**config.mk**
```make
export PLATFORM = asap7
export DESIGN_NAME = ee201_pb_bounce_gen
export DESIGN_NICKNAME = d
export VERILOG_FILES = /design/src/rtl/ee201_pb_bounce_gen.sv
export SDC_FILE = /design/constraint.sdc
export NUM_CORES = 1
export LEC_CHECK = 0
export BUFFER_PORTS_ARGS = -buffer_cell BUFx4_ASAP7_75t_R
export CAP_MARGIN = 0
export CELL_PAD_IN_SITES_DETAIL_PLACEMENT = 2
export CELL_PAD_IN_SITES_GLOBAL_PLACEMENT = 2
export CORE_MARGIN = 1
export CORE_UTILIZATION = 40
export CORNER = WC
export CTS_BUF_LIST = BUFx8_ASAP7_75t_R
export CTS_CLUSTER_DIAMETER = 8
export CTS_CLUSTER_SIZE = 20
export DETAILED_ROUTE_END_ITERATION = 16
export GPL_TIMING_DRIVEN = 0
export PLACE_DENSITY_LB_ADDON = 0.25
export SYNTH_ARGS = -nofsm -noshare
export SYNTH_HDL_FRONTEND = slang
export SYNTH_SLANG_ARGS = --single-unit
```
**constraint.sdc**
```tcl
# times in ps, capacitances in fF
create_clock -name CLK -period 780 [get_ports CLK]
set_input_delay 78 -clock CLK [delete_from_list [all_inputs] [get_ports CLK]]
set_output_delay 78 -clock CLK [all_outputs]
set_load 2 [all_outputs]
```
**src/rtl/ee201_pb_bounce_gen.sv**
```systemverilog
// Bouncy push-button waveform generator: LFSR-timed press bounce,
// stable hold, LFSR-timed release bounce, then a one-cycle DONE.
module ee201_pb_bounce_gen #(
   parameter int         N_BOUNCE = 3,
   parameter int         BW       = 3,
   parameter logic [7:0] SEED     = 8'hA5
) (
   input  logic        CLK,
   input  logic        RESET,
   input  logic        START,
   input  logic        ABORT,
   input  logic [15:0] HOLD_CYCLES,
   output logic        PB,
   output logic        BUSY,
   output logic        DONE
);

   localparam logic [7:0] SEED_INIT = (SEED == 8'h00) ? 8'h01 : SEED;
   localparam int SW = (N_BOUNCE < 1) ? 1 : $clog2(2 * N_BOUNCE);
   localparam int SEG_LAST_I = (N_BOUNCE < 1) ? 0 : 2 * N_BOUNCE - 1;
   localparam logic [SW-1:0] SEG_LAST = SW'(SEG_LAST_I);

   typedef enum logic [2:0] {
      IDLE,
      PBOUNCE,
      HOLD,
      RBOUNCE,
      FIN
   } state_t;

   state_t        state, state_n;
   logic [7:0]    lfsr, lfsr_n, lfsr_step;
   logic [BW-1:0] seg_rem, seg_rem_n;
   logic [SW-1:0] seg_idx, seg_idx_n;
   logic [15:0]   hold_len, hold_len_n;
   logic [15:0]   hold_rem, hold_rem_n;
   logic          pb_n, busy_n, done_n;

   // A zero hold request still yields one high cycle.
   function automatic logic [15:0] hold_init(input logic [15:0] h);
      return (h == 16'd0) ? 16'd0 : h - 16'd1;
   endfunction

   assign lfsr_step = {lfsr[6:0], lfsr[7] ^ lfsr[5] ^ lfsr[4] ^ lfsr[3]};

   always_comb begin
      state_n    = state;
      lfsr_n     = lfsr;
      seg_rem_n  = seg_rem;
      seg_idx_n  = seg_idx;
      hold_len_n = hold_len;
      hold_rem_n = hold_rem;
      pb_n       = PB;
      done_n     = 1'b0;
      case (state)
         IDLE: begin
            pb_n = 1'b0;
            if (START && !ABORT) begin
               hold_len_n = HOLD_CYCLES;
               pb_n       = 1'b1;
               if (N_BOUNCE == 0) begin
                  state_n    = HOLD;
                  hold_rem_n = hold_init(HOLD_CYCLES);
               end else begin
                  state_n   = PBOUNCE;
                  seg_idx_n = '0;
                  seg_rem_n = lfsr[BW-1:0];
                  lfsr_n    = lfsr_step;
               end
            end
         end
         PBOUNCE: begin
            if (seg_rem != '0) begin
               seg_rem_n = seg_rem - 1'b1;
            end else if (seg_idx == SEG_LAST) begin
               state_n    = HOLD;
               pb_n       = 1'b1;
               hold_rem_n = hold_init(hold_len);
            end else begin
               seg_idx_n = seg_idx + 1'b1;
               pb_n      = ~PB;
               seg_rem_n = lfsr[BW-1:0];
               lfsr_n    = lfsr_step;
            end
         end
         HOLD: begin
            if (hold_rem != 16'd0) begin
               hold_rem_n = hold_rem - 16'd1;
            end else if (N_BOUNCE == 0) begin
               state_n = FIN;
               pb_n    = 1'b0;
               done_n  = 1'b1;
            end else begin
               state_n   = RBOUNCE;
               pb_n      = 1'b0;
               seg_idx_n = '0;
               seg_rem_n = lfsr[BW-1:0];
               lfsr_n    = lfsr_step;
            end
         end
         RBOUNCE: begin
            if (seg_rem != '0) begin
               seg_rem_n = seg_rem - 1'b1;
            end else if (seg_idx == SEG_LAST) begin
               state_n = FIN;
               pb_n    = 1'b0;
               done_n  = 1'b1;
            end else begin
               seg_idx_n = seg_idx + 1'b1;
               pb_n      = ~PB;
               seg_rem_n = lfsr[BW-1:0];
               lfsr_n    = lfsr_step;
            end
         end
         FIN: begin
            state_n = IDLE;
            pb_n    = 1'b0;
         end
         default: begin
            state_n = IDLE;
            pb_n    = 1'b0;
         end
      endcase
      // Abort drops the waveform but keeps the LFSR where it was.
      if (ABORT && state != IDLE) begin
         state_n = IDLE;
         pb_n    = 1'b0;
         done_n  = 1'b0;
         lfsr_n  = lfsr;
      end
      busy_n = (state_n != IDLE);
   end

   always_ff @(posedge CLK) begin
      if (!RESET) begin
         state    <= IDLE;
         lfsr     <= SEED_INIT;
         seg_rem  <= '0;
         seg_idx  <= '0;
         hold_len <= '0;
         hold_rem <= '0;
         PB       <= 1'b0;
         BUSY     <= 1'b0;
         DONE     <= 1'b0;
      end else begin
         state    <= state_n;
         lfsr     <= lfsr_n;
         seg_rem  <= seg_rem_n;
         seg_idx  <= seg_idx_n;
         hold_len <= hold_len_n;
         hold_rem <= hold_rem_n;
         PB       <= pb_n;
         BUSY     <= busy_n;
         DONE     <= done_n;
      end
   end

endmodule

```
==> out/summary.md, run 1 <==
* Buffers on Ports: 22
* chip height: 12.99 microns
* compound-gate portion of the synthesized area: 0.2403
* number of max-slew violations in the final report: 0
* Clock Tree Root: BUFx8_ASAP7_75t_R
* number of buffers inserted to repair setup after CTS: 0
* synthesized net count: 399
* combined area of the multi-input logic cells: 26.23 sq um
* actual transition at the worst max-transition pin: 191.9 ps
* first-pass GRT wire length: 1.707 mm
* count of standard-cell rows: 40
* dpl ws: 275.2 ps
* number of hold buffers added after CTS: 0
* post-route clock period utilization: 0.6501
* global placer's final weighted congestion: 0.5387
* TritonCTS clock tree: done
* distinct cell type count after synthesis: 37
* Int Power: 0.0001103 W
* combinational family with the most area after synthesis: compound AO/OA/AOI/OAI gates
* Crit Path Class: flop to flop
* FF+latch area: 15.16 sq um
* Horiz. Die Dim: 12.99 microns
* synthesized-area fraction occupied by xor and xnor cells: 0.06641
* fraction of final layout cells with drive strength greater than 1: 0.4108
* CTS clk-pin slew, worst paths: 28 ps
* Worst EP arrival: 562 ps
* class of the tightest hold or removal check: primary input to flop
* vias in the first global route: 3,507
* H-tree Lvls: 2
* most common library cell in the layout ignoring fill and taps: DFFHQNx1_ASAP7_75t_R
* fill cell instance count of the final layout: 770
* # IOs: 23
* top fanout value on the critical path: 10
* final layout net count: 428
* final hold vios: 0
* post-layout worst setup margin: 272.9 ps
* detailed-route via count: 3,395
* mean routed wirelength per cell: 2.100 microns
* Clock Tree Buf Depth: 2
* total inserted antenna cells: 0
* Max Clk Rate: 1.972 GHz
* number of instances in the synthesized netlist: 379
* drt via density: 6.943
* Worst Setup SP: seg_rem[1]
* Simple-Gate Fraction of Synth Area: 0.2363
* synthesis-to-layout area growth: 11.83%
* leakage power total: 747.9 nW
* number of clock sinks: 52
* later-pin clock latency in the skew report: 71 ps
* setup repair after global routing missed its margin: no
* setup violation total in the final timing report: 0
* number of warnings printed during yosys synthesis: 1
* worst clock skew on the final layout: 4.155 ps
* overall routing resource usage: 0.07983
* mean area per synthesized cell: 0.1275 sq um
* sequential group share of total power: 0.470
* switching portion of total power: 0.2629
* fraction of power consumed by combinational cells: 0.256
* DIE AREA: 168.7 sq um
* initial drt markers: 77
* starting utilization of the core area: 0.4080
* sequential cell area fraction in the yosys report: 0.3139
* area of the mapped netlist: 48.30 sq um
* half-perimeter wire length of the detailed placement result: 767.9 microns
* maximum vdd drop: 1565 uV
* power per cell area: 2789 nW/um^2
* sum of negative setup slack: 0 ps
* FF-to-FF Start: seg_rem[1]
* DRC viols: 0
* number of register bits inferred by synthesis: 52
* result of the run: completed
* aggregate routed wire length: 1.027 mm
* hold_sp: ABORT
* final critical delay including setup and external delays: 507.1 ps
* final global-route overflow total: 0
* 1st-pass router iterations: 4
* number of max-capacitance violations reported: 0
* number of CTS-inserted buffers: 5
* NetSw: 0.00003960 W
* pin count of the biggest net entering global routing: 15
* residual antenna-violating net count after detailed routing: 0
* normalized max-slew margin: 0.4003
* required arrival time at the worst endpoint: 834 ps
* Clk network pwr share: 0.274
* crit path capture type: flop
* placeable core area: 118.4 sq um
* number of gates resized after cts: 0
* CP Launch Type: flop
* adder-cell area share of the yosys netlist: 0
* most frequent cells in the layout: DFFHQNx1_ASAP7_75t_R, INVx1_ASAP7_75t_R, BUFx2_ASAP7_75t_R
logic make-up after synthesis:
kind of cell	Yosys count
AND/OR/NAND/NOR	110
AO/OA/AOI/OAI	102
buffers and inverters	95
flip-flops	52
XOR/XNOR	20
final cells by class:
cell class / instances / area share
Buffer: 61 / 0.1004
Clock buffer: 6 / 0.01943
Clock inverter: 2 / 0.001619
Inverter: 34 / 0.02753
Multi-Input combinational cell: 232 / 0.4856
Sequential cell: 52 / 0.2807
Tap cell: 80 / 0.04318
Timing Repair Buffer: 22 / 0.04157
routing by layer:
metal	wire length, microns	track usage
M7	0	0
M6	0	0
M5	14	0.01878
M4	57	0.02680
M3	549	0.1770
M2	405	0.1632
synthesized netlist by cell type (all sizes together):
library cell,count,area [sq um]
NOR2,5,0.4374
NAND3,8,1.414
XOR2,1,0.1604
AOI221,1,0.2041
AOI21,6,0.6998
OA211,30,3.499
AND5,5,0.9331
OR4,2,0.2041
OR5,2,0.2333
DFFHQN,52,15.16
OR2,3,0.2624
AO21,24,2.100
AO221,6,0.8748
AND3,21,1.837
BUF,61,5.424
AOI211,3,0.5249
OAI21,6,0.6998
XNOR2,19,3.047
AO32,18,2.100
OA21,6,0.6124
OR3,4,0.3499
AND2,13,1.254
INV,34,1.487
NOR3,1,0.1604
OA22,1,0.1458
AND4,15,1.560
NAND2,31,2.770
OAI22,1,0.1458
power groups by stage:
| stage | clock network (W) | registers (W) | logic (W) |
|---|---|---|---|
| global placement | 0 | 0.0000730 | 0.0000381 |
| floorplan | 0 | 0.0000725 | 0.0000327 |
| CTS | 0.0000422 | 0.0000710 | 0.0000389 |
| detailed placement | 0 | 0.0000731 | 0.0000386 |
| global route | 0.0000439 | 0.0000712 | 0.0000408 |
| finish | 0.0000412 | 0.0000709 | 0.0000386 |
metrics by stage:
stage | power (W) | std cells | hold WS (ps) | area, sq um | util
final | 0.0001506 | 489 | 60.08 | 54.02 | 0.4563
after global routing | 0.0001559 | 489 | 59.62 | 54.02 | 0.4563
after CTS | 0.0001520 | 489 | 59.34 | 54.02 | 0.4563
after detailed placement | 0.0001117 | 481 | 108.1 | 52.88 | 0.4467
after global placement | 0.0001111 | 481 | 104.5 | 52.88 | 0.4467
after floorplan | 0.0001052 | 379 | 98.27 | 48.30 | -
worst max-delay path, stage by stage, from the launching register on:
cell                  delay, ps
DFFHQNx1_ASAP7_75t_R        120
NAND3x2_ASAP7_75t_R          30
OR5x1_ASAP7_75t_R           100
OAI22x1_ASAP7_75t_R         102
BUFx6f_ASAP7_75t_R           65
OA211x2_ASAP7_75t_R          44
BUFx6f_ASAP7_75t_R           23
state kept, by name, indices dropped and copies added, names as in the netlist:
| name | cells |
|---|---|
| hold_rem | 16 |
| lfsr | 8 |
| DONE | 1 |
| seg_idx | 3 |
| state | 3 |
| seg_rem | 3 |
| BUSY | 1 |
| PB | 1 |
| hold_len | 16 |
final timing paths:
check,end,slack (ps),cells after the start
setup reg to reg,hold_rem[11],273,6
hold reg to reg,lfsr[7],107,2
hold / removal,DONE,60,3
setup / recovery,hold_rem[11],273,6
No activity file was read; power rests on OpenSTA's default activity.
==> inputs of run 2 (changes only) <==
--- a/config.mk
+++ b/config.mk
@@ -5,6 +5,7 @@
 export SDC_FILE = /design/constraint.sdc
 export NUM_CORES = 1
 export LEC_CHECK = 0
+export ABC_AREA = 1
 export BUFFER_PORTS_ARGS = -buffer_cell BUFx4_ASAP7_75t_R
 export CAP_MARGIN = 0
 export CELL_PAD_IN_SITES_DETAIL_PLACEMENT = 2
==> constraint.sdc (replaced) <==
# times in ps, capacitances in fF
create_clock -name CLK -period 510 [get_ports CLK]
set_input_delay 51 -clock CLK [delete_from_list [all_inputs] [get_ports CLK]]
set_output_delay 51 -clock CLK [all_outputs]
set_load 2 [all_outputs]
==> run 2 against run 1 <==
Against the previous run: clock skew hardly changed; clock power up 68%; setup slack got worse by 250 ps; flip-flop and latch count did not move; synthesized cell count rose by 11%; total power up 60%; sequential power rose by 52%; core utilization increased by 0.18 points; hold slack got worse by 13 ps; register-to-register slack worse by 250 ps; wire length fell by 1.6%; count of clock-buffer cells in the layout is 1 higher; critical path type unchanged; largest cell class unchanged.
==> out/summary.md, run 2 <==
* number of warnings printed during yosys synthesis: 1, unchanged
* final layout net count: 468, +9.3%
* most congested layer reported by global routing: M2
* 1st-pass router iterations: 3, -1
* fraction of final layout cells with drive strength greater than 1: 0.2873, -0.1235
* Clock Tree Buf Depth: 2, unchanged
* vias in the first global route: 3,450, -1.6%
* Int Power: 0.0001697 W, +54%
* first-pass GRT wire length: 1.674 mm, -1.9%
* top post-synthesis cells by count: NAND2x1_ASAP7_75t_R, DFFHQNx1_ASAP7_75t_R, INVx1_ASAP7_75t_R, AOI21x1_ASAP7_75t_R
* M4 routing resource usage after global routing: 0.02014, -0.006662
* TritonCTS clock tree: done
* number of hold buffers added after CTS: 0, unchanged
* Clk network pwr share: 0.287, +0.013
* number of max-slew violations in the final report: 0, unchanged
* overall routing resource usage: 0.07417, -0.005653
* residual antenna-violating net count after detailed routing: 0, unchanged
* # IOs: 23, unchanged
* total inserted antenna cells: 0, unchanged
* biggest registers after layout: hold_len x16, hold_rem x16, lfsr x8
* number of register bits inferred by synthesis: 52, unchanged
* Primary FF master, synth: DFFHQNx1_ASAP7_75t_R
* detailed-route via count: 3,323, -2.1%
* register-to-register setup slack: 26 ps, -247 ps
* leakage power total: 712.4 nW, -4.7%
* number of buffers inserted to repair setup after CTS: 0, unchanged
* starting utilization of the core area: 0.4105, +0.002539
* setup violation total in the final timing report: 0, unchanged
* sum of negative setup slack: 0 ps, unchanged
* CP Launch Type: flop
* later-pin clock latency in the skew report: 72 ps, about the same
* initial drt markers: 64, -17%
* Crit Path Class: flop to flop
* final critical delay including setup and external delays: 484.0 ps, -23.11 ps
* aggregate routed wire length: 1.011 mm, -1.6%
* mean area per synthesized cell: 0.1224 sq um, -4.0%
* DIE AREA: 177.5 sq um, +5.2%
* required arrival time at the worst endpoint: 562 ps, -273 ps
* normalized max-slew margin: 0.6167, +0.2164
* synthesized net count: 439, +10%
* Buffers on Ports: 22, unchanged
* CTS clk-pin slew, worst paths: 29 ps, about the same
* synthesis-to-layout area growth: 11.57%
* class of the tightest hold or removal check: primary input to flop
* post-route clock period utilization: 0.9489, +0.2989
* power per cell area: 4213 nW/um^2, +51%
* GR Util M2: 0.1710, +0.007811
* Clock Tree Root: BUFx8_ASAP7_75t_R
* worst clock skew on the final layout: 4.202 ps, +0.04686 ps
* number of CTS-inserted buffers: 5, unchanged
* async set-reset flop share out of synthesis: 0, unchanged
* sequential cell area fraction in the yosys report: 0.2956, -0.01829
* distinct cell type count after synthesis: 29, -22%
* H-tree Lvls: 2, unchanged
* sequential group share of total power: 0.447, -0.023
* DRC viols: 0, unchanged
* placeable core area: 124.9 sq um, +5.5%
* Worst EP arrival: 536 ps, -26 ps
* number of instances in the synthesized netlist: 419, +11%
* global-route M3 utilization: 0.1501, -0.02693
* NetSw: 0.00007067 W, +78%
* chip height: 13.32 microns, +2.6%
* most frequent cells in the layout: NAND2x1_ASAP7_75t_R, DFFHQNx1_ASAP7_75t_R, INVx1_ASAP7_75t_R
* drt via density: 6.258, -9.9%
* Max Clk Rate: 2.066 GHz, +4.8%
* number of gates resized after cts: 0, unchanged
* mean routed wirelength per cell: 1.904 microns, -9.3%
* dominant cell by count in the synthesized netlist: NAND2x1_ASAP7_75t_R
* maximum vdd drop: 2282 uV, +46%
* area of the mapped netlist: 51.29 sq um, +6.2%
* crit path capture type: flop
* actual transition at the worst max-transition pin: 122.6 ps, -69.26 ps
* global placer's final weighted congestion: 0.5583, +3.6%
* half-perimeter wire length of the detailed placement result: 807.1 microns, +5.1%
* count of standard-cell rows: 41, +2.5%
* top fanout value on the critical path: 10, unchanged
* number of max-capacitance violations reported: 0, unchanged
* final global-route overflow total: 0, unchanged
* most common library cell in the layout ignoring fill and taps: NAND2x1_ASAP7_75t_R
* ranking of synthesized cells by area: DFFHQNx1_ASAP7_75t_R, NAND2x1_ASAP7_75t_R, AOI21x1_ASAP7_75t_R, NAND3x1_ASAP7_75t_R, AO21x1_ASAP7_75t_R
* largest area contributor in the netlist: DFFHQNx1_ASAP7_75t_R
* final hold vios: 0, unchanged
* result of the run: completed
* pin count of the biggest net entering global routing: 16, +1
* switching portion of total power: 0.2931, +0.03028
* top-area cell type share of the netlist area: 0.2956, -0.01829
* setup repair after global routing missed its margin: no
* Post-Route Hold Slack: 47.04 ps, -13.04 ps
* Horiz. Die Dim: 13.32 microns, +2.6%
* number of clock sinks: 52, unchanged
* fraction of power consumed by combinational cells: 0.266, +0.010
run 2: changes by cell type after synthesis, sizes merged, moves of 9 or more:
cell / change
AND3: -14
AND4: -12
AO21: +10
AO32: -18
AOI21: +32
BUF: -30
INV: +9
NAND2: +43
NAND3: +15
NOR2: +31
OA211: -14
XNOR2: -14
XOR2: +13
run 2: final cells by class:
| cell class | count | area (sq um) |
|---|---|---|
| fillers | 832 | 67.71 |
| multi-input cells | 293 | 31.62 |
| flip-flops and latches | 52 | 15.16 |
| plain buffers | 31 | 2.566 |
| well taps | 82 | 2.391 |
| repair buffers | 22 | 2.245 |
| inverters | 43 | 1.939 |
| clock buffers | 7 | 1.225 |
| clock inverters | 1 | 0.07290 |
run 2: logic make-up (layout without fill, tap and decap cells):
kind of cell / after synthesis / count (layout) / synth area share
simple gates: 162 / 162 / 0.3232
compound gates: 112 / 112 / 0.2339
buf+inv: 74 / 104 / 0.08783
flops: 52 / 52 / 0.2956
xor+xnor: 19 / 19 / 0.05941
run 2: metal layers:
| layer | part of all wire | vias to the layer above | wire [microns] |
|---|---|---|---|
| M1 | - | 1409 | - |
| M2 | 0.45 | 1825 | 454 |
| M3 | 0.49 | 74 | 496 |
| M4 | 0.040 | 15 | 40 |
| M5 | 0.019 | 0 | 19 |
| M6 | 0 | 0 | 0 |
| M7 | 0 | - | 0 |
run 2: metrics by stage:
| step | instances | total power, W | setup slack (ps) | utilization | cell area, sq um |
|---|---|---|---|---|---|
| global route | 531 | 0.0002502 | 2.409 | 0.4580 | 57.23 |
| detailed placement | 523 | 0.0001758 | 22.60 | 0.4477 | 55.93 |
| floorplan | 419 | 0.0001649 | 71.01 | - | 51.29 |
| finish | 531 | 0.0002411 | 26.04 | 0.4580 | 57.23 |
| CTS | 531 | 0.0002438 | 23.43 | 0.4580 | 57.23 |
| global placement | 523 | 0.0001750 | 27.74 | 0.4477 | 55.93 |
run 2: worst paths after layout:
check,from,cells past startpoint,endpoint
worst max-delay path,hold_rem[0],9,hold_rem[11]
worst min-delay path,RESET,3,state[2]
worst max register to register,hold_rem[0],9,hold_rem[11]
worst min register to register,lfsr[6],3,lfsr[6]
run 2: power by group through the flow:
| stage | clock [W] | sequential (W) | combinational [W] |
|---|---|---|---|
| floorplan | 0 | 0.000110 | 0.0000548 |
| global placement | 0 | 0.000111 | 0.0000638 |
| detailed placement | 0 | 0.000111 | 0.0000646 |
| CTS | 0.0000710 | 0.000108 | 0.0000649 |
| global route | 0.0000741 | 0.000108 | 0.0000679 |
| finish | 0.0000692 | 0.000108 | 0.0000641 |
run 2: worst max-delay path, cell delays in order (launching register included):
cell and delay (ps):
DFFHQNx1_ASAP7_75t_R 109, NAND2x2_ASAP7_75t_R 47, NOR2x2_ASAP7_75t_R 41, NAND2x2_ASAP7_75t_R 31, OAI21x1_ASAP7_75t_R 48, NAND2x2_ASAP7_75t_R 58
INVx4_ASAP7_75t_R 34, BUFx12f_ASAP7_75t_R 36, AO21x1_ASAP7_75t_R 35, AOI21x1_ASAP7_75t_R 19
